The PDK used here is ASAP7 with modified .lib files: the timing, capacitance and power values were changed, while the .lef, .gds and wire RC files are unchanged. All results below are for the modified .lib, and differ from what the original PDK gives.

**src/rtl/fetch_sequencer_pkg.sv**
```systemverilog
// Shared types for the fetch path: the machine word and the fetch sequencer
// state/increment definitions.
package cpu_types_pkg;
    typedef logic [31:0] word_t;
endpackage

package fetch_pkg;
    import cpu_types_pkg::*;

    typedef enum logic [1:0] {
        FETCH  = 2'd0,
        SQUASH = 2'd1,
        HALTED = 2'd2
    } fetch_state_t;

    localparam word_t PC_INC = 32'd4;
endpackage

```
**src/rtl/fetch_sequencer_sat_counter.sv**
```systemverilog
// Saturating up-counter with asynchronous active-low clear.
module sat_counter #(
    parameter int unsigned W = 32
) (
    input  logic         i_clk,
    input  logic         i_rst_n,
    input  logic         i_inc,
    output logic [W-1:0] o_cnt
);
    localparam logic [W-1:0] ONE = 1;

    logic [W-1:0] r_cnt;

    always_ff @(posedge i_clk or negedge i_rst_n) begin
        if (!i_rst_n)
            r_cnt <= '0;
        else if (i_inc && (r_cnt != '1))
            r_cnt <= r_cnt + ONE;
    end

    assign o_cnt = r_cnt;
endmodule

```
**src/rtl/fetch_sequencer.sv**
```systemverilog
// PC / imem-read controller: sequential advance, stall hold, branch redirect
// (including a redirect landing on an outstanding miss), and halt parking.
module fetch_sequencer
    import cpu_types_pkg::*;
    import fetch_pkg::*;
#(
    parameter word_t       PC_INC = fetch_pkg::PC_INC,
    parameter int unsigned CNT_W  = 32
) (
    input  logic             CLK,
    input  logic             nRST,
    input  logic             ihit,
    input  logic [31:0]      imemaddr,
    input  logic             stall,
    input  logic             redirect,
    input  logic [31:0]      redirect_target,
    input  logic             halt,
    output logic [31:0]      next_pc,
    output logic             enable_pc,
    output logic             iREN,
    output logic             ifid_write,
    output logic             ifid_flush,
    output logic [1:0]       fetch_state,
    output logic [CNT_W-1:0] fetch_cnt,
    output logic [CNT_W-1:0] squash_cnt
);
    fetch_state_t r_state;
    fetch_state_t w_next_state;
    word_t        r_pend_tgt;
    logic         w_pend_load;
    logic         w_fetch_inc;
    logic         w_squash_inc;
    logic         w_flush;
    logic         w_write;

    always_ff @(posedge CLK or negedge nRST) begin
        if (!nRST) begin
            r_state    <= FETCH;
            r_pend_tgt <= '0;
        end else begin
            r_state <= w_next_state;
            if (w_pend_load)
                r_pend_tgt <= redirect_target;
        end
    end

    always_comb begin
        w_next_state = r_state;
        next_pc      = imemaddr;
        enable_pc    = 1'b0;
        iREN         = 1'b1;
        w_write      = 1'b0;
        w_flush      = 1'b0;
        w_pend_load  = 1'b0;
        w_fetch_inc  = 1'b0;
        w_squash_inc = 1'b0;

        case (r_state)
            FETCH: begin
                if (redirect) begin
                    w_flush = 1'b1;
                    if (ihit) begin
                        next_pc      = redirect_target;
                        enable_pc    = 1'b1;
                        w_squash_inc = 1'b1;
                    end else begin
                        w_pend_load  = 1'b1;
                        w_next_state = SQUASH;
                    end
                end else if (!stall) begin
                    if (ihit) begin
                        next_pc     = imemaddr + PC_INC;
                        enable_pc   = 1'b1;
                        w_write     = 1'b1;
                        w_fetch_inc = 1'b1;
                    end else begin
                        w_flush = 1'b1;
                    end
                end
            end
            SQUASH: begin
                // The miss in flight is wrong-path; a redirect arriving now is
                // younger than the pending one, so it replaces the target.
                w_flush = 1'b1;
                if (redirect)
                    w_pend_load = 1'b1;
                if (ihit) begin
                    next_pc      = redirect ? redirect_target : r_pend_tgt;
                    enable_pc    = 1'b1;
                    w_squash_inc = 1'b1;
                    w_next_state = FETCH;
                end
            end
            HALTED: begin
                iREN    = 1'b0;
                w_flush = 1'b1;
            end
            default: w_next_state = FETCH;
        endcase

        if (halt) begin
            w_next_state = HALTED;
            next_pc      = imemaddr;
            enable_pc    = 1'b0;
            w_write      = 1'b0;
            w_flush      = 1'b1;
            w_pend_load  = 1'b0;
            w_fetch_inc  = 1'b0;
            w_squash_inc = 1'b0;
        end
    end

    // IF/ID controls stay quiet while the core is held in reset.
    assign ifid_write  = w_write & nRST;
    assign ifid_flush  = w_flush & nRST;
    assign fetch_state = r_state;

    sat_counter #(.W(CNT_W)) u_fetch_cnt (
        .i_clk   (CLK),
        .i_rst_n (nRST),
        .i_inc   (w_fetch_inc),
        .o_cnt   (fetch_cnt)
    );

    sat_counter #(.W(CNT_W)) u_squash_cnt (
        .i_clk   (CLK),
        .i_rst_n (nRST),
        .i_inc   (w_squash_inc),
        .o_cnt   (squash_cnt)
    );
endmodule

```
**config.mk**
```make
export PLATFORM = asap7
export DESIGN_NAME = fetch_sequencer
export DESIGN_NICKNAME = d
export VERILOG_FILES = /design/src/rtl/fetch_sequencer_pkg.sv /design/src/rtl/fetch_sequencer_sat_counter.sv /design/src/rtl/fetch_sequencer.sv
export SDC_FILE = /design/constraint.sdc
export NUM_CORES = 1
export LEC_CHECK = 0
export ABC_AREA = 0
export BC_NLDM_LIB_FILES = /design/modified/asap7sc7p5t_AO_RVT_FF_nldm_211120.lib /design/modified/asap7sc7p5t_INVBUF_RVT_FF_nldm_220122.lib /design/modified/asap7sc7p5t_OA_RVT_FF_nldm_211120.lib /design/modified/asap7sc7p5t_SIMPLE_RVT_FF_nldm_211120.lib /design/modified/asap7sc7p5t_SEQ_RVT_FF_nldm_220123.lib
export BUFFER_PORTS_ARGS = -buffer_cell BUFx4_ASAP7_75t_R
export CORE_MARGIN = 1.2
export CORE_UTILIZATION = 45
export CORNER = BC
export CTS_CLUSTER_DIAMETER = 10
export DETAILED_ROUTE_END_ITERATION = 8
export HOLD_SLACK_MARGIN = 15.0
export PLACE_DENSITY = 0.8
export SYNTH_ARGS = -nofsm -noshare
export SYNTH_HDL_FRONTEND = slang
export SYNTH_HIERARCHICAL = 1
export SYNTH_MINIMUM_KEEP_SIZE = 0
export SYNTH_SLANG_ARGS = --single-unit
```
**constraint.sdc**
```tcl
# times in ps, capacitances in fF
create_clock -name CLK -period 430 [get_ports CLK]
set_input_delay 129 -clock CLK [delete_from_list [all_inputs] [get_ports CLK]]
set_output_delay 129 -clock CLK [all_outputs]
set_load 2 [all_outputs]
```
**asap7_excerpts/config.mk**
```make
# Some lines of asap7/config.mk
# The design's config.mk overrides what is set with ?=.
export DONT_USE_CELLS          = *x1p*_ASAP7* *xp*_ASAP7*
export DONT_USE_CELLS          += SDF* ICG*
export IO_PLACER_H             ?= M4
export IO_PLACER_V             ?= M5
export PLACE_DENSITY ?= 0.60
export MIN_ROUTING_LAYER       ?= M2
export MIN_CLK_ROUTING_LAYER   ?= M4
export MAX_ROUTING_LAYER       ?= M7
```
**asap7_excerpts/tech.lef**
```lef
# Some lines of asap7/lef/asap7_tech_1x_201209.lef
LAYER M2
  TYPE ROUTING ;
  DIRECTION HORIZONTAL ;
  WIDTH 0.018 ;
  PITCH 0.045 0.036 ;
END M2
LAYER M3
  TYPE ROUTING ;
  DIRECTION VERTICAL ;
  PITCH 0.036 ;
  WIDTH 0.018 ;
END M3
LAYER M4
  TYPE ROUTING ;
  DIRECTION HORIZONTAL ;
  PITCH 0.048 ;
  WIDTH 0.024 ;
END M4
LAYER M5
  TYPE ROUTING ;
  DIRECTION VERTICAL ;
  PITCH 0.048 ;
  WIDTH 0.024 ;
END M5
LAYER M6
  TYPE ROUTING ;
  DIRECTION HORIZONTAL ;
  PITCH 0.064 ;
  WIDTH 0.032 ;
END M6
LAYER M7
  TYPE ROUTING ;
  DIRECTION VERTICAL ;
  PITCH 0.064 ;
  WIDTH 0.032 ;
  TYPE ROUTING ;
  DIRECTION VERTICAL ;
END M7
# Some lines of asap7/lef/asap7sc7p5t_28_R_1x_220121a.lef
SITE asap7sc7p5t
  CLASS CORE ;
  SIZE 0.054 BY 0.270 ;
END asap7sc7p5t
```
**asap7_excerpts/setRC.tcl**
```tcl
# Some lines of asap7/setRC.tcl
# Resistance in kohm and capacitance in fF, per um of wire. Final timing uses extracted values instead.
set_layer_rc -layer M2 -resistance 4.62311E-02 -capacitance 1.84542E-01
set_layer_rc -layer M3 -resistance 3.63251E-02 -capacitance 1.53955E-01
set_layer_rc -layer M4 -resistance 2.03083E-02 -capacitance 1.89434E-01
set_layer_rc -layer M5 -resistance 1.93005E-02 -capacitance 1.71593E-01
set_layer_rc -layer M6 -resistance 1.18619E-02 -capacitance 1.76146E-01
set_layer_rc -layer M7 -resistance 1.25311E-02 -capacitance 1.47030E-01
set_wire_rc -signal -resistance 3.23151E-02 -capacitance 1.73323E-01
set_wire_rc -clock -resistance 5.13971E-02 -capacitance 1.44549E-01
```
**asap7_excerpts/modified/cells.lib**
```liberty
/* modified .lib: these are not the original PDK's values */
/* Excerpt of the modified library that the flow read. Cells: for some kinds of gate, the type with
   the most instances after synthesis (run 1). It also covers part of the worst setup path after
   synthesis (run 1). Delay tables are given for some arcs of that path, cut to the rows and columns
   near its slews and loads. Where several tables fit an arc's edges, the slowest sets its delay;
   tables that set no delay on this path are left out. Further tables are examples, with their first
   few index points only. All files have the units and conditions of the first. Other cells,
   attributes and tables are omitted. */
/* /design/modified/asap7sc7p5t_AO_RVT_FF_nldm_211120.lib (modified) */
library (asap7sc7p5t_AO_RVT_FF_nldm_211120) {
  delay_model : table_lookup;
  capacitive_load_unit (1,ff);
  leakage_power_unit : "1pW";
  time_unit : "1ps";
  voltage_unit : "1V";
  input_threshold_pct_fall : 50;
  input_threshold_pct_rise : 50;
  nom_voltage : 0.77;
  output_threshold_pct_fall : 50;
  output_threshold_pct_rise : 50;
  slew_lower_threshold_pct_fall : 10;
  slew_lower_threshold_pct_rise : 10;
  slew_upper_threshold_pct_fall : 90;
  slew_upper_threshold_pct_rise : 90;
  lu_table_template (delay_template_7x7_x1) {
    variable_1 : input_net_transition;
    variable_2 : total_output_net_capacitance;
  }
  power_lut_template (power_template_7x7_x1) {
    variable_1 : input_transition_time;
    variable_2 : total_output_net_capacitance;
  }
  cell (AO21x1_ASAP7_75t_R) {
    area : 0.08748;
    leakage_power () {
      value : 52.4897;
    }
    pin (Y) {
      direction : output;
      function : "(A1 * A2) + (B)";
      internal_power () {
        related_pin : "B";
        when : "(!A1 * !A2)";
        rise_power (power_template_7x7_x1) {
          index_1 ("5, 10");
          index_2 ("0.72, 1.44");
          values ( \
            "0.209266, 0.219111", \
            "0.199218, 0.207319" \
          );
        }
      }
    }
    pin (A1) {
      direction : input;
      capacitance : 0.545607;
    }
    pin (A2) {
      direction : input;
      capacitance : 0.558072;
    }
    pin (B) {
      direction : input;
      capacitance : 0.558327;
    }
  }
  cell (AO222x2_ASAP7_75t_R) {
    area : 0.17496;
    pin (Y) {
      direction : output;
      function : "(A1 * A2) + (B1 * B2) + (C1 * C2)";
      timing () {
        related_pin : "A2";
        timing_sense : positive_unate;
        timing_type : combinational;
        when : "(A1 * B1 * !B2 * C1 * !C2)";
        cell_fall (delay_template_7x7_x1) {
          index_1 ("5, 10");
          index_2 ("1.44, 2.88");
          values ( \
            "20.3182, 22.3587", \
            "21.0174, 23.0634" \
          );
        }
      }
    }
    pin (A1) {
      direction : input;
      capacitance : 0.538568;
    }
    pin (A2) {
      direction : input;
      capacitance : 0.50853;
    }
    pin (B1) {
      direction : input;
      capacitance : 0.535192;
    }
    pin (B2) {
      direction : input;
      capacitance : 0.49435;
    }
    pin (C1) {
      direction : input;
      capacitance : 0.574079;
    }
    pin (C2) {
      direction : input;
      capacitance : 0.536231;
    }
  }
}
/* /design/modified/asap7sc7p5t_INVBUF_RVT_FF_nldm_220122.lib (modified) */
library (asap7sc7p5t_INVBUF_RVT_FF_nldm_211120) {
  lu_table_template (delay_template_7x7_x1) {
    variable_1 : input_net_transition;
    variable_2 : total_output_net_capacitance;
  }
  cell (BUFx2_ASAP7_75t_R) {
    area : 0.0729;
    leakage_power () {
      value : 54.7965;
    }
    pin (Y) {
      direction : output;
      function : "A";
    }
    pin (A) {
      direction : input;
      capacitance : 0.380848;
    }
  }
  cell (BUFx6f_ASAP7_75t_R) {
    area : 0.1458;
    pin (Y) {
      direction : output;
      function : "A";
      timing () {
        related_pin : "A";
        timing_sense : positive_unate;
        timing_type : combinational;
        cell_rise (delay_template_7x7_x1) {
          index_1 ("5, 10");
          index_2 ("2.88, 5.76");
          values ( \
            "9.27907, 10.689", \
            "10.5868, 11.9896" \
          );
        }
      }
    }
    pin (A) {
      direction : input;
      capacitance : 0.879886;
    }
  }
  cell (INVx1_ASAP7_75t_R) {
    area : 0.04374;
    leakage_power () {
      value : 31.3116;
    }
    pin (Y) {
      direction : output;
      function : "!A";
      timing () {
        related_pin : "A";
        timing_sense : negative_unate;
        timing_type : combinational;
        cell_rise (delay_template_7x7_x1) {
          index_1 ("5, 10, 20");
          index_2 ("0.72, 1.44, 2.88");
          values ( \
            "4.32437, 5.96865, 9.18842", \
            "5.55498, 7.36882, 10.5741", \
            "7.29653, 9.70586, 13.5024" \
          );
        }
      }
    }
    pin (A) {
      direction : input;
      capacitance : 0.451253;
    }
  }
}
/* /design/modified/asap7sc7p5t_OA_RVT_FF_nldm_211120.lib (modified) */
library (asap7sc7p5t_OA_RVT_FF_nldm_211120) {
  lu_table_template (delay_template_7x7_x1) {
    variable_1 : input_net_transition;
    variable_2 : total_output_net_capacitance;
  }
  cell (OA21x2_ASAP7_75t_R) {
    area : 0.10206;
    leakage_power () {
      value : 79.3233;
    }
    pin (Y) {
      direction : output;
      function : "(A1 * B) + (A2 * B)";
      timing () {
        related_pin : "A1";
        timing_sense : positive_unate;
        timing_type : combinational;
        cell_rise (delay_template_7x7_x1) {
          index_1 ("5, 10, 20");
          index_2 ("1.44, 2.88, 5.76");
          values ( \
            "15.3067, 17.7833, 22.0255", \
            "16.737, 19.2141, 23.453", \
            "19.4792, 21.9308, 26.1611" \
          );
        }
      }
    }
    pin (A1) {
      direction : input;
      capacitance : 0.51942;
    }
    pin (A2) {
      direction : input;
      capacitance : 0.544732;
    }
    pin (B) {
      direction : input;
      capacitance : 0.53451;
    }
  }
}
/* /design/modified/asap7sc7p5t_SIMPLE_RVT_FF_nldm_211120.lib (modified) */
library (asap7sc7p5t_SIMPLE_RVT_FF_nldm_250407) {
  lu_table_template (delay_template_7x7) {
    variable_1 : input_net_transition;
    variable_2 : total_output_net_capacitance;
  }
  power_lut_template (power_template_7x7) {
    variable_1 : input_transition_time;
    variable_2 : total_output_net_capacitance;
  }
  cell (AND3x1_ASAP7_75t_R) {
    area : 0.08748;
    cell_leakage_power : 57.3892;
    leakage_power () {
      value : 57.3892;
    }
    pin (Y) {
      direction : output;
      function : "(A * B * C)";
    }
    pin (A) {
      direction : input;
      capacitance : 0.54879;
    }
    pin (B) {
      direction : input;
      capacitance : 0.514455;
    }
    pin (C) {
      direction : input;
      capacitance : 0.54215;
    }
  }
  cell (AND4x2_ASAP7_75t_R) {
    area : 0.11664;
    pin (Y) {
      direction : output;
      function : "(A * B * C * D)";
      timing () {
        related_pin : "D";
        timing_sense : positive_unate;
        timing_type : combinational;
        cell_rise (delay_template_7x7) {
          index_1 ("5, 10");
          index_2 ("2.88, 5.76");
          values ( \
            "28.0857, 33.1465", \
            "28.6789, 33.7379" \
          );
        }
      }
    }
    pin (A) {
      direction : input;
      capacitance : 0.551752;
    }
    pin (B) {
      direction : input;
      capacitance : 0.515459;
    }
    pin (C) {
      direction : input;
      capacitance : 0.513548;
    }
    pin (D) {
      direction : input;
      capacitance : 0.528442;
    }
  }
  cell (AND5x1_ASAP7_75t_R) {
    area : 0.11664;
    pin (Y) {
      direction : output;
      function : "(A * B * C * D * E)";
      timing () {
        related_pin : "E";
        timing_sense : positive_unate;
        timing_type : combinational;
        cell_rise (delay_template_7x7) {
          index_1 ("10, 20, 40");
          index_2 ("5.76, 11.52");
          values ( \
            "41.7023, 56.8184", \
            "42.6638, 57.7791", \
            "44.0885, 59.2554" \
          );
        }
      }
    }
    pin (A) {
      direction : input;
      capacitance : 0.475256;
    }
    pin (B) {
      direction : input;
      capacitance : 0.437673;
    }
    pin (C) {
      direction : input;
      capacitance : 0.436486;
    }
    pin (D) {
      direction : input;
      capacitance : 0.436215;
    }
    pin (E) {
      direction : input;
      capacitance : 0.47074;
    }
  }
  cell (AND5x2_ASAP7_75t_R) {
    area : 0.2916;
    pin (Y) {
      direction : output;
      function : "(A * B * C * D * E)";
      timing () {
        related_pin : "E";
        timing_sense : positive_unate;
        timing_type : combinational;
        cell_rise (delay_template_7x7) {
          index_1 ("5, 10, 20");
          index_2 ("5.76, 11.52");
          values ( \
            "34.1053, 42.7377", \
            "34.8817, 43.5174", \
            "36.0526, 44.688" \
          );
        }
      }
    }
    pin (A) {
      direction : input;
      capacitance : 0.912769;
    }
    pin (B) {
      direction : input;
      capacitance : 0.872424;
    }
    pin (C) {
      direction : input;
      capacitance : 0.899128;
    }
    pin (D) {
      direction : input;
      capacitance : 0.871156;
    }
    pin (E) {
      direction : input;
      capacitance : 0.861311;
    }
  }
  cell (NAND2x1_ASAP7_75t_R) {
    area : 0.08748;
    cell_leakage_power : 39.4323;
    leakage_power () {
      value : 39.4323;
    }
    pin (Y) {
      direction : output;
      function : "(!A) + (!B)";
      timing () {
        related_pin : "A";
        timing_sense : negative_unate;
        timing_type : combinational;
        cell_rise (delay_template_7x7) {
          index_1 ("5, 10");
          index_2 ("0.72, 1.44");
          values ( \
            "4.42032, 5.5616", \
            "5.35457, 6.50267" \
          );
        }
      }
    }
    pin (A) {
      direction : input;
      capacitance : 0.927923;
    }
    pin (B) {
      direction : input;
      capacitance : 0.929273;
    }
  }
  cell (NOR2x1_ASAP7_75t_R) {
    area : 0.08748;
    cell_leakage_power : 27.065;
    leakage_power () {
      value : 27.065;
    }
    pin (Y) {
      direction : output;
      function : "(!A * !B)";
      timing () {
        related_pin : "A";
        timing_sense : negative_unate;
        timing_type : combinational;
        cell_rise (delay_template_7x7) {
          index_1 ("5, 10");
          index_2 ("0.72, 1.44, 2.88");
          values ( \
            "4.8051, 6.14292, 8.75952", \
            "5.6682, 7.04872, 9.67841" \
          );
        }
      }
      internal_power () {
        related_pin : "B";
        rise_power (power_template_7x7) {
          index_1 ("5, 10, 20");
          index_2 ("0.72, 1.44, 2.88");
          values ( \
            "0.646882, 0.661832, 0.673855", \
            "0.630261, 0.642659, 0.658997", \
            "0.627324, 0.633615, 0.644034" \
          );
        }
      }
    }
    pin (A) {
      direction : input;
      capacitance : 0.838869;
    }
    pin (B) {
      direction : input;
      capacitance : 0.850226;
    }
  }
  cell (OR4x1_ASAP7_75t_R) {
    area : 0.10206;
    cell_leakage_power : 44.3886;
    leakage_power () {
      value : 44.3886;
    }
    pin (Y) {
      direction : output;
      function : "(A) + (B) + (C) + (D)";
      timing () {
        related_pin : "A";
        timing_sense : positive_unate;
        timing_type : combinational;
        cell_rise (delay_template_7x7) {
          index_1 ("5, 10");
          index_2 ("0.72, 1.44, 2.88");
          values ( \
            "7.04837, 8.50367, 11.233", \
            "8.05546, 9.51251, 12.2498" \
          );
        }
      }
    }
    pin (A) {
      direction : input;
      capacitance : 0.610945;
    }
    pin (B) {
      direction : input;
      capacitance : 0.57069;
    }
    pin (C) {
      direction : input;
      capacitance : 0.569471;
    }
    pin (D) {
      direction : input;
      capacitance : 0.586312;
    }
  }
  cell (TIEHIx1_ASAP7_75t_R) {
    area : 0.04374;
    cell_leakage_power : 0.588095;
    leakage_power () {
      value : 0.588095;
    }
    pin (H) {
      direction : output;
      function : "1";
    }
  }
  cell (XNOR2x2_ASAP7_75t_R) {
    area : 0.16038;
    cell_leakage_power : 157.452;
    leakage_power () {
      value : 157.452;
    }
    pin (Y) {
      direction : output;
      function : "(A * B) + (!A * !B)";
    }
    pin (A) {
      direction : input;
      capacitance : 0.735923;
    }
    pin (B) {
      direction : input;
      capacitance : 0.689751;
    }
  }
  cell (XOR2x1_ASAP7_75t_R) {
    area : 0.17496;
    pin (Y) {
      direction : output;
      function : "(A * !B) + (!A * B)";
      timing () {
        related_pin : "B";
        timing_sense : non_unate;
        timing_type : combinational;
        cell_fall (delay_template_7x7) {
          index_1 ("5, 10, 20");
          index_2 ("0.72, 1.44, 2.88");
          values ( \
            "5.7695, 7.21459, 9.99006", \
            "7.10939, 8.60749, 11.387", \
            "8.8753, 10.8464, 14.1486" \
          );
        }
      }
    }
    pin (A) {
      direction : input;
      capacitance : 1.15631;
    }
    pin (B) {
      direction : input;
      capacitance : 1.15391;
    }
  }
}
/* /design/modified/asap7sc7p5t_SEQ_RVT_FF_nldm_220123.lib (modified) */
library (asap7sc7p5t_SEQ_RVT_FF_nldm_220123) {
  lu_table_template (delay_template_7x7) {
    variable_1 : input_net_transition;
    variable_2 : total_output_net_capacitance;
  }
  power_lut_template (passive_power_template_7x1) {
    variable_1 : input_transition_time;
  }
  cell (DFFASRHQNx1_ASAP7_75t_R) {
    area : 0.37908;
    leakage_power () {
      value : 160.164;
    }
    pin (QN) {
      direction : output;
      function : "IQN";
      timing () {
        related_pin : "CLK";
        timing_sense : non_unate;
        timing_type : rising_edge;
        cell_rise (delay_template_7x7) {
          index_1 ("5, 10");
          index_2 ("0.72, 1.44, 2.88");
          values ( \
            "26.5996, 29.1426, 33.3399", \
            "27.6905, 30.2407, 34.44" \
          );
        }
      }
    }
    pin (CLK) {
      direction : input;
      capacitance : 0.362269;
      internal_power () {
        when : "(!D * !RESETN * !SETN * !QN)";
        rise_power (passive_power_template_7x1) {
          index_1 ("5, 10");
          values ( \
            "0.351225, 0.346143" \
          );
        }
      }
    }
    pin (D) {
      direction : input;
      capacitance : 0.448869;
    }
    pin (RESETN) {
      direction : input;
      capacitance : 0.578094;
    }
    pin (SETN) {
      direction : input;
      capacitance : 0.838411;
    }
    ff (IQN,IQNN) {
      clear : "!SETN";
      clocked_on : "CLK";
      next_state : "!D";
      preset : "!RESETN";
    }
  }
}
```
Results with the modified .lib:
# After elaboration in Yosys (flattened, before gate mapping)
# Index checks and enable logic that the tools add are counted.
# word_totals
out_inout_bits,102
in_bits,70
regBits,98
wordCells,56
# classes
eq_ne,8
bitwise,2
n_reduce_logical,5
mux,34
n_addsub,3
# op_table
operator,n
32-bit 2-to-1 mux,7
32-bit by 1-bit adder with 32-bit output (second input constant),2
32-bit inequality test (second input constant),2
32-bit case mux with 2 select lines,1
32-bit by 3-bit adder with 32-bit output (second input constant),1
1-bit 2-to-1 mux,17
3-bit inequality test (second input constant),3
2-bit 2-to-1 mux,4
1-bit case mux with 2 select lines,4
2-bit case mux with 3 select lines,1
4-bit AND reduction,1
1-bit AND,2
2-bit by 1-bit equality test with 1-bit output (second input constant),1
2-bit equality test (second input constant),1
1-bit logical AND,2
2-bit zero test,1
2-bit inequality test (second input constant),1
2-bit OR reduction,1

# Longest topological paths before layout
# Gate-level depths: netlist (run 1).
# depth
ltp_word,6
depth_mapped,13
mapped_depth_nobuf,10

# Hierarchy
# Netlist (run 1), hierarchy kept.
# by_module_without_submodules
mod,area_per_inst_um2,instances,cells_per_inst,seq_area_each_um2
fetch_sequencer,55.317,1,467,12.889
sat_counter,26.317,2,184,12.131

# Worst setup path before layout (run 1)
# No wires, ideal clock.
# synth_timing
path_type,input to output
start,input port imemaddr[7]
end,output port next_pc[16]
stages,6
t_arrival_ps,262.5
path_buffers,1
required_time_ps,301.0
setup_slack_ps,38.5
path_cell_list,BUFx6f > AND4x2 > AND5x2 > AND5x1 > XOR2x1 > AO222x2
# synth_via
elab_chain_len,6
# synth_rtl
element,line,text
"start, declared",fetch_sequencer.sv:13,"input logic [31:0] imemaddr,"
32-bit by 3-bit adder with 32-bit output,fetch_sequencer.sv:72,next_pc = imemaddr + PC_INC;
32-bit 2-to-1 mux,fetch_sequencer.sv:71,if (ihit) begin
32-bit 2-to-1 mux,fetch_sequencer.sv:70,end else if (!stall) begin
32-bit 2-to-1 mux,fetch_sequencer.sv:60,if (redirect) begin
32-bit case mux with 2 select lines,fetch_sequencer.sv:58,case (r_state)
32-bit 2-to-1 mux,fetch_sequencer.sv:101,if (halt) begin
"end, declared",fetch_sequencer.sv:18,"output logic [31:0] next_pc,"
# No other way between the ends.

# Final worst setup path (run 1)
# layout_timing
start,input port imemaddr[5]
end,output port next_pc[16]
# The elaborated chain is that of the path after synthesis.

# Use of the excerpt's cells after synthesis (run 1)
# synth_cells_by_type
lib_cell,n,area_um2
INVx1,104,4.549
DFFASRHQNx1,98,37.150
AO21x1,85,7.436
NOR2x1,67,5.861
BUFx2,51,3.718
OR4x1,49,5.001
AND3x1,33,2.887
XNOR2x2,28,4.491
OA21x2,23,2.347
NAND2x1,19,1.662
AND5x1,11,1.283
AND4x2,5,0.583
AO222x2,4,0.700
XOR2x1,4,0.700
BUFx6f,4,0.583
TIEHIx1,3,0.131
AND5x2,1,0.292
other types (29),246,28.577
all cells,835,107.950

# Cell delays on the worst setup path before layout (run 1)
# No wires, ideal clock.
# synth_launch
path_type,input to output
input_arrival_ps,129.0
# synth_arcs
lib_cell,pins,edge_in_out,input_transition_ps,load_fF,cell_delay_ps
BUFx6f,A -> Y,rise -> rise,0.0,4.09,8.6
AND4x2,D -> Y,rise -> rise,6.2,3.99,30.2
AND5x2,E -> Y,rise -> rise,18.9,5.20,35.1
AND5x1,E -> Y,rise -> rise,22.1,1.15,30.7
XOR2x1,B -> Y,rise -> fall,14.1,0.51,7.3
AO222x2,A2 -> Y,fall -> fall,8.7,2.00,21.6
# synth_path_end
t_arrival_ps,262.5
required_time_ps,301.0
setup_slack_ps,38.5

Results with the modified .lib:
==> results of run 1 <==
-- cell families after synthesis --
family,count (synthesis)
XOR/XNOR,48
AND/OR/NAND/NOR,308
flip-flops,98
AO/OA/AOI/OAI,205
buffers and inverters,173
other,3
-- sequential cells by signal, indices dropped and copies added, names as in the netlist --
signal / cells
u_fetch_cnt/o_cnt: 32
u_squash_cnt/o_cnt: 32
r_pend_tgt: 32
fetch_state: 2
-- metrics by stage --
step | std cells | power [mW] | hold WS (ps) | setup WS, ps | instance area [um2]
after floorplan | 930 | 0.4294 | 26.23 | 38.51 | 112.1
after global placement | 1162 | 0.4899 | 27.69 | 14.45 | 129.0
after detailed placement | 1162 | 0.4910 | 27.79 | 14.10 | 129.0
after CTS | 1178 | 0.6736 | 27.93 | 13.65 | 131.1
after global routing | 1178 | 0.6911 | 28.81 | 9.691 | 131.1
final | 1178 | 0.6694 | 28.02 | 12.43 | 131.1
-- worst max path at each step --
stage	to	slack, ps	cells past startpoint
finish	next_pc[16]	12	7
global route	next_pc[16]	10	7
CTS	next_pc[16]	14	7
detailed placement	next_pc[16]	14	7
global placement	next_pc[16]	14	7
floorplan	next_pc[16]	39	6
-- worst max-delay path, stage by stage --
cell and delay, ps:
BUFx4 14, AND5x1 32, AND5x2 38, AND5x1 31, XOR2x1 8, AO222x2 20
BUFx4 16
-- routing by layer --
metal | vias up | global-route usage [%]
M7 | - | 0
M6 | 0 | 0
M5 | 0 | 2.826
M4 | 111 | 3.483
M3 | 755 | 21.07
M2 | 4907 | 23.01
M1 | 3317 | -
-- Yosys cell counts, types with 12 or more instances --
master / number / area, um2
OR5x1: 22 / 2.566
NOR2x1: 67 / 5.861
AND3x1: 33 / 2.887
XOR2x2: 12 / 1.925
OA21x2: 23 / 2.347
AO32x1: 15 / 1.750
AOI21x1: 19 / 2.216
INVx1: 104 / 4.549
XNOR2x2: 28 / 4.491
AO21x1: 85 / 7.436
OA211x2: 12 / 1.400
AND2x2: 26 / 2.274
NAND2x1: 19 / 1.662
DFFASRHQNx1: 98 / 37.15
OR2x2: 13 / 1.137
OR3x1: 35 / 3.062
BUFx2: 51 / 3.718
OR4x1: 49 / 5.001
AO221x1: 18 / 2.624
AND4x1: 13 / 1.327
-- final cells by class --
class	count	share of cell area (%)
multi-input cells	561	46.16
flip-flops and latches	98	28.34
repair buffers	189	14.65
inverters	104	3.470
tie cells	98	3.270
well taps	112	2.491
clock inverters	6	0.8342
clock buffers	10	0.7897
-- power by group --
group / total [mW] / switching, mW / leakage, nW / internal (mW)
combinational: 0.177 / 0.0677 / 45.7 / 0.110
sequential: 0.307 / 0.0126 / 9.74 / 0.294
clock: 0.185 / 0.106 / 1.06 / 0.0789
total: 0.669 / 0.187 / 56.5 / 0.483
==> flow_metrics.env, run 1 <==
export IMPL_finalCritPeriodShare_pct=97.11
export IMPL_final_common_cell="BUFx4"
export IMPL_crit_start="imemaddr[5]"
export IMPL_cts_setup_buffers=0
export IMPL_wl_m4_um=329
export IMPL_maxSlewHeadroom_pct=70.62
export IMPL_synth_comb_area_leader="simple AND/OR/NAND/NOR gates"
export IMPL_synthAdderAreaFrac_pct=0
export IMPL_grt_overflow_total=0
export IMPL_cts_buffers=9
export IMPL_finalSetupViolCount=0
export IMPL_worstPathArrival_ps=289
export IMPL_area_delta_synth_final_pct=21.43
export IMPL_m2_length_um=955
export IMPL_dr_first_iter_drc_count=201
export IMPL_antenna_cells=0
export IMPL_drt_total_wl_mm=2.760
export IMPL_hold_path_class="register to register"
export IMPL_cts_repair_resized=0
export IMPL_r2r_start="fetch_state[0]$_DFFE_PN0P_"
export IMPL_rr_endpoint="u_squash_cnt/o_cnt[18]$_DFFE_PN0P_"
export IMPL_netlist_area_um2=108.0
export IMPL_synth_ff_type="DFFASRHQNx1"
export IMPL_grt_pass1_vias=8304
export IMPL_cts_sink_count=98
export IMPL_avgRoutedWirePerCell_um=2.343
export IMPL_routabilityCongestion=0.5641
export IMPL_nFillCells=1231
export IMPL_clk_pin_slew_ps=17
export IMPL_firstDrtPassIters=4
export IMPL_seqCellArea_um2=37.15
export IMPL_grt_usage_pct=10.33
export IMPL_async_flop_share_pct=100.0
export IMPL_endpoint_kind="output port"
export IMPL_whs_endpoint="u_fetch_cnt/o_cnt[4]$_DFFE_PN0P_"
export IMPL_synth_xor_area_share_pct=7.239
export IMPL_drive_above_1_share_pct=32.08
export IMPL_portBuffers=171
export IMPL_fin_crit_ps=417.6
export IMPL_multi_input_area_um2=60.51
export IMPL_rows=56
export IMPL_hold_viol=0
export IMPL_worst_r2r_cell_count=10
export IMPL_synth_compound_area_share_pct=21.03
export IMPL_drcViolationCount=0
export IMPL_critPathLaunchType="primary input"
export IMPL_io_pins=172
export IMPL_dp_hpwl_mm=2.119
export IMPL_ys_seq_area_share_pct=34.41
export IMPL_power_per_cell_area_nw_per_um2=5106
export IMPL_maxCapViolations=0
export IMPL_final_util_pct=56.14
export IMPL_tns_ps=0
export IMPL_ctsHoldBuffers=0
export IMPL_status="complete, no violations"
export IMPL_fin_nets=1131
export IMPL_holdPathStages=1
export IMPL_fp_coreArea_um2=233.5
export IMPL_p_leak_nw=56.54
export IMPL_clk_root_buffer_cell="BUFx4"
export IMPL_tightest_slew_ps=94.01
export IMPL_vias=9090
export IMPL_synth_simple_area_share_pct=27.78
export IMPL_critPathKind="primary input to output port"
export IMPL_final_cell_mix="BUFx4, INVx1, DFFASRHQNx1, TIEHIx1, AO21x1"
export IMPL_initial_core_util_pct=46.23
export IMPL_die_area_um2=320.0
export IMPL_die_w_um=17.89
export IMPL_die_height_um=17.89
export IMPL_required_ps=301
export IMPL_grt_max_degree=53
export IMPL_insertion_delay_ps=39
export IMPL_ir_drop_mv=1.652
export IMPL_ys_warn_count=34
export IMPL_wl_m3_mm=1.364
export IMPL_hold_path_startpoint="u_fetch_cnt/o_cnt[4]$_DFFE_PN0P_"
export IMPL_ys_ff_latch=98
export IMPL_rsz0062_at_grt="no"
export IMPL_cts_tree="done"
export IMPL_grt_pass1_wl_mm=4.362
export IMPL_cts_buffer_depth=2
export IMPL_final_max_slew_viol_count=0
export IMPL_highest_layer="M5"
export IMPL_clock_fmax_ghz=2.395
export IMPL_crit_path_max_fanout=8
export IMPL_ff2ff_setup_slack_ps=169
export IMPL_synth_area_per_cell_um2=0.1293
export IMPL_vias_per_cell=7.716
export IMPL_htreeDepth=3
export IMPL_skew_ps=4.158
export IMPL_synth_cells=835
export IMPL_antenna_left=0
export IMPL_synthDistinctLibCells=46
(Power assumes the default switching activity.)
==> run 2, diff against run 1 <==
--- a/config.mk
+++ b/config.mk
@@ -8,7 +8,7 @@
 export ABC_AREA = 0
 export BC_NLDM_LIB_FILES = /design/modified/asap7sc7p5t_AO_RVT_FF_nldm_211120.lib /design/modified/asap7sc7p5t_INVBUF_RVT_FF_nldm_220122.lib /design/modified/asap7sc7p5t_OA_RVT_FF_nldm_211120.lib /design/modified/asap7sc7p5t_SIMPLE_RVT_FF_nldm_211120.lib /design/modified/asap7sc7p5t_SEQ_RVT_FF_nldm_220123.lib
 export BUFFER_PORTS_ARGS = -buffer_cell BUFx4_ASAP7_75t_R
-export CORE_MARGIN = 1.2
+export CORE_MARGIN = 0.75
 export CORE_UTILIZATION = 45
 export CORNER = BC
 export CTS_CLUSTER_DIAMETER = 10
Results with the modified .lib:
==> run 2 against run 1 <==
Effect of this change:
- maximum frequency decreased by 1.1%
- routed wire length decreased by 4.1%
- sequential power about the same
- total power decreased by 0.88%
- hold slack improved by 0.85 ps
- global-route usage increased by 0.78 points
- setup slack got worse by 4.6 ps
- die area decreased by 9.8%
- highest routed layer is now M7
==> flow_metrics.env, run 2 (synthesis results as in run 1) <==
export IMPL_status="complete, no violations"
export IMPL_finalCritPeriodShare_pct=98.17
export IMPL_die_height_um=16.99
export IMPL_endpoint_kind="output port"
export IMPL_die_area_um2=288.6
export IMPL_finalSetupViolCount=0
export IMPL_firstDrtPassIters=4
export IMPL_crit_start="imemaddr[5]"
export IMPL_p_leak_nw=56.23
export IMPL_htreeDepth=3
export IMPL_rsz0062_at_grt="no"
export IMPL_power_frac_clock_pct=27.2
export IMPL_drt_total_wl_mm=2.646
export IMPL_seq_power_share_pct=46.3
export IMPL_power_per_cell_area_nw_per_um2=5072
export IMPL_worst_r2r_cell_count=10
export IMPL_drcViolationCount=0
export IMPL_ctsHoldBuffers=0
export IMPL_antenna_left=0
export IMPL_rows=57
export IMPL_crit_path_max_fanout=8
export IMPL_hold_viol=0
export IMPL_final_common_cell="BUFx4"
export IMPL_grt_pass1_wl_mm=4.138
export IMPL_placed_cell_area_um2=128.7
export IMPL_clock_fmax_ghz=2.369
export IMPL_critPathKind="primary input to output port"
export IMPL_dr_first_iter_drc_count=250
export IMPL_avgRoutedWirePerCell_um=2.246
export IMPL_critPathLaunchType="primary input"
export IMPL_post_route_cell_area_um2=130.8
export IMPL_initial_core_util_pct=45.42
export IMPL_tightest_slew_ps=105.7
export IMPL_p_sw_mw=0.1829
export IMPL_fp_coreArea_um2=237.7
export IMPL_grt_pass1_vias=8287
export IMPL_hold_path_class="register to register"
export IMPL_final_cell_mix="BUFx4, INVx1, DFFASRHQNx1, TIEHIx1, AO21x1"
export IMPL_tns_ps=0
export IMPL_nFillCells=1236
export IMPL_fin_nets=1129
export IMPL_maxCapViolations=0
export IMPL_sw_frac_of_total_pct=27.57
export IMPL_routabilityCongestion=0.5750
export IMPL_internal_power_mw=0.4805
export IMPL_cts_tree="done"
export IMPL_grt_usage_pct=11.11
export IMPL_portBuffers=171
export IMPL_required_ps=301
export IMPL_ir_drop_mv=1.363
export IMPL_power_total_mw=0.6635
export IMPL_cts_sink_count=98
export IMPL_io_pins=172
export IMPL_die_w_um=16.99
export IMPL_cts_setup_buffers=0
export IMPL_vias=9100
export IMPL_cts_buffers=9
export IMPL_antenna_cells=0
export IMPL_maxSlewHeadroom_pct=66.96
export IMPL_holdPathStages=1
export IMPL_insertion_delay_ps=39
export IMPL_final_max_slew_viol_count=0
export IMPL_cts_buffer_depth=2
export IMPL_skew_ps=3.712
export IMPL_grt_max_degree=65
export IMPL_area_delta_synth_final_pct=21.18
export IMPL_r2r_start="fetch_state[0]$_DFFE_PN0P_"
export IMPL_hold_path_startpoint="u_squash_cnt/o_cnt[4]$_DFFE_PN0P_"
export IMPL_clk_pin_slew_ps=18
export IMPL_combPwrFrac_pct=26.6
export IMPL_drive_above_1_share_pct=31.95
export IMPL_vias_per_cell=7.725
export IMPL_dp_hpwl_mm=2.015
export IMPL_grt_overflow_total=0
export IMPL_worstPathArrival_ps=293
export IMPL_clk_root_buffer_cell="BUFx4"
export IMPL_fin_crit_ps=422.1
export IMPL_cts_repair_resized=0
## run 2: power groups by stage
stage	clock network (mW)	registers [mW]	logic (mW)
2_1_floorplan	0	0.311	0.119
3_3_place_gp	0	0.314	0.174
3_5_place_dp	0	0.314	0.176
4_1_cts	0.183	0.307	0.176
5_1_grt	0.193	0.308	0.183
6_report	0.180	0.307	0.176
## run 2: final cells by class
| type | count | area, um2 | area share [%] |
|---|---|---|---|
| clock buffers | 11 | 1.108 | 0.8471 |
| clock inverters | 5 | 0.9769 | 0.7468 |
| inverters | 104 | 4.549 | 3.477 |
| flip-flops and latches | 98 | 37.15 | 28.40 |
| well taps | 114 | 3.324 | 2.541 |
| multi-input cells | 561 | 60.51 | 46.25 |
| repair buffers | 187 | 18.91 | 14.46 |
| tie cells | 98 | 4.287 | 3.277 |
## run 2: path summary, 6_finish.rpt
| check | to | slack [ps] |
|---|---|---|
| setup / recovery | next_pc[17] | 8 |
| hold / removal | u_squash_cnt/o_cnt[4]$_DFFE_PN0P_ | 29 |
| setup reg to reg | u_squash_cnt/o_cnt[18]$_DFFE_PN0P_ | 158 |
| hold reg to reg | u_squash_cnt/o_cnt[4]$_DFFE_PN0P_ | 29 |
| max in group asynchronous | u_fetch_cnt/o_cnt[21]$_DFFE_PN0P_ | 262 |
| min in group asynchronous | r_pend_tgt[1]$_DFFE_PN0P_ | 101 |
## run 2: routing by layer
| layer | vias up | GRT usage, % | wire length [um] |
|---|---|---|---|
| M1 | 3313 | - | - |
| M2 | 4953 | 24.87 | 903 |
| M3 | 712 | 23.03 | 1338 |
| M4 | 118 | 2.979 | 291 |
| M5 | 2 | 3.349 | 107 |
| M6 | 2 | 0 | 0 |
| M7 | - | 0 | 4 |
## run 2: per-stage QoR
stage	setup WS (ps)	hold WS (ps)	util, %	cells
after global placement	9.959	27.56	54.16	1162
after floorplan	38.51	26.23	-	930
after detailed placement	9.133	27.72	54.16	1162
after CTS	8.801	28.40	55.04	1178
final	7.857	28.87	55.04	1178
after global routing	4.741	29.45	55.04	1178
## run 2: worst max-delay path, stage by stage
cell and delay, ps:
BUFx4 14, AND5x1 34, AND4x2 36, BUFx3 17, AND5x1 28, AO21x1 8
AO222x2 11, BUFx4 15
==> run 3, diff against run 2 <==
--- a/config.mk
+++ b/config.mk
@@ -11,6 +11,7 @@
 export CORE_MARGIN = 0.75
 export CORE_UTILIZATION = 45
 export CORNER = BC
+export CTS_BUF_LIST = BUFx16f_ASAP7_75t_R
 export CTS_CLUSTER_DIAMETER = 10
 export DETAILED_ROUTE_END_ITERATION = 8
 export HOLD_SLACK_MARGIN = 15.0
Results with the modified .lib:
==> run 3 against run 2 <==
Effect of this change:
- count of clock-buffer cells in the layout decreased by 2
- clock skew increased by 0.79 ps
- sequential cell count unchanged
- routed wire length increased by 0.26%
- critical endpoint unchanged
- clock power increased by 85%
- final area increased by 1.4%
- combinational power about the same
==> flow_metrics.env, run 3 (synthesis results as in run 1) <==
export IMPL_grt_pass1_vias=8272
export IMPL_required_ps=301
export IMPL_portBuffers=171
export IMPL_cts_tree="done"
export IMPL_antenna_left=0
export IMPL_avgRoutedWirePerCell_um=2.252
export IMPL_rsz0062_at_grt="no"
export IMPL_p_sw_mw=0.1985
export IMPL_cts_buffer_depth=2
export IMPL_hold_path_class="register to register"
export IMPL_rows=57
export IMPL_fin_nets=1129
export IMPL_skew_ps=4.497
export IMPL_htreeDepth=3
export IMPL_clk_root_buffer_cell="BUFx16f"
export IMPL_fin_crit_ps=422.3
export IMPL_die_height_um=16.99
export IMPL_routabilityCongestion=0.5750
export IMPL_crit_family="simple AND/OR/NAND/NOR gates"
export IMPL_antenna_cells=0
export IMPL_clk_pin_slew_ps=7
export IMPL_dp_hpwl_mm=2.015
export IMPL_max_stage_delay_ps=36
export IMPL_grt_max_degree=65
export IMPL_vias_per_cell=7.728
export IMPL_cts_sink_count=98
export IMPL_grt_usage_pct=11.13
export IMPL_final_cells=1178
export IMPL_fp_coreArea_um2=237.7
export IMPL_maxSlewHeadroom_pct=66.90
export IMPL_drcViolationCount=0
export IMPL_io_pins=172
export IMPL_ir_drop_mv=2.874
export IMPL_seq_power_share_pct=37.8
export IMPL_dr_first_iter_drc_count=264
export IMPL_firstDrtPassIters=4
export IMPL_tightest_slew_ps=105.9
export IMPL_p_leak_nw=57.61
export IMPL_drive_above_1_share_pct=31.86
export IMPL_sw_frac_of_total_pct=24.22
export IMPL_hold_viol=0
export IMPL_endpoint_kind="output port"
export IMPL_status="complete, no violations"
export IMPL_crit_buf_inv=3
export IMPL_placed_cells=1162
export IMPL_die_area_um2=288.6
export IMPL_power_frac_clock_pct=40.6
export IMPL_final_cell_mix="BUFx4, INVx1, DFFASRHQNx1, TIEHIx1, AO21x1"
export IMPL_crit_chain="BUFx4 > AND5x1 > AND4x2 > BUFx3 > AND5x1 > AO21x1 > AO222x2 > BUFx4"
export IMPL_cts_repair_resized=0
export IMPL_tns_ps=0
export IMPL_final_max_slew_viol_count=0
export IMPL_worstPathArrival_ps=293
export IMPL_critPathLaunchType="primary input"
export IMPL_finalCritPeriodShare_pct=98.20
export IMPL_finalSetupViolCount=0
export IMPL_final_common_cell="BUFx4"
export IMPL_combPwrFrac_pct=21.5
export IMPL_seqCellArea_um2=37.15
export IMPL_ctsHoldBuffers=0
export IMPL_power_per_cell_area_nw_per_um2=6175
export IMPL_die_w_um=16.99
export IMPL_crit_path_max_fanout=8
export IMPL_grt_pass1_wl_mm=4.147
export IMPL_crit_slowest_cell="AND4x2"
export IMPL_clock_fmax_ghz=2.368
export IMPL_multi_input_area_um2=60.51
export IMPL_critPathKind="primary input to output port"
export IMPL_maxCapViolations=0
export IMPL_cts_setup_buffers=0
export IMPL_insertion_delay_ps=31
export IMPL_internal_power_mw=0.6209
export IMPL_vias=9104
export IMPL_drt_total_wl_mm=2.653
export IMPL_cts_buffers=9
export IMPL_nFillCells=1235
export IMPL_area_delta_synth_final_pct=22.92
export IMPL_grt_overflow_total=0
export IMPL_initial_core_util_pct=45.42
[run 3: changes by cell type in the layout (fill, tap and decap cells not counted), sizes merged]
cell	before	now
INV	107	109
BUF	198	196
[run 3: path summary, 6_finish.rpt]
path                       slack [ps]                             start                                 end  cells after the start
min reg2reg                        29  u_fetch_cnt/o_cnt[4]$_DFFE_PN0P_    u_fetch_cnt/o_cnt[4]$_DFFE_PN0P_                      1
min in group asynchronous         112                              nRST           r_pend_tgt[1]$_DFFE_PN0P_                      1
max reg2reg                       156        fetch_state[0]$_DFFE_PN0P_  u_squash_cnt/o_cnt[18]$_DFFE_PN0P_                     10
max in group asynchronous         259                              nRST   u_fetch_cnt/o_cnt[18]$_DFFE_PN0P_                      2
min                                29  u_fetch_cnt/o_cnt[4]$_DFFE_PN0P_    u_fetch_cnt/o_cnt[4]$_DFFE_PN0P_                      1
max                                 8                       imemaddr[5]                         next_pc[17]                      8
[run 3: area by class of cell]
cell class              instances  share of cell area [%]
clock inverters                 7                  0.8131
multi-input cells             561                   45.60
tie cells                      98                   3.230
clock buffers                   9                   2.176
flip-flops and latches         98                   28.00
well taps                     114                   2.505
inverters                     104                   3.428
repair buffers                187                   14.25
[run 3: power groups by stage]
stage	sequential, mW	combinational (mW)	clock (mW)
6_report	0.310	0.176	0.333
5_1_grt	0.311	0.183	0.346
4_1_cts	0.310	0.176	0.336
3_5_place_dp	0.314	0.176	0
3_3_place_gp	0.314	0.174	0
2_1_floorplan	0.311	0.119	0
[run 3: layer usage]
layer,track usage (%),vias to the layer above,wire [um]
M3,23.15,726,1343
M1,-,3313,-
M5,3.306,4,108
M4,2.938,116,306
M7,0,-,0
M6,0,0,0
M2,24.93,4945,894
[run 3: worst register-to-register path, delay by kind of cell (launching register included)]
family / cells / stage delay, ps
compound gates: 1 / 19
simple gates: 5 / 115
flops: 1 / 56
xor+xnor: 1 / 21
buf+inv: 3 / 54
[run 3: metrics by stage]
stage	area (um2)	hold WS, ps	utilization (%)	setup WS (ps)	power, mW
floorplan	112.1	26.23	-	38.51	0.4294
global placement	128.7	27.56	54.16	9.959	0.4887
detailed placement	128.7	27.72	54.16	9.133	0.4899
CTS	132.7	28.40	55.83	8.801	0.8224
global route	132.7	29.44	55.83	4.741	0.8403
finish	132.7	28.92	55.83	7.750	0.8194
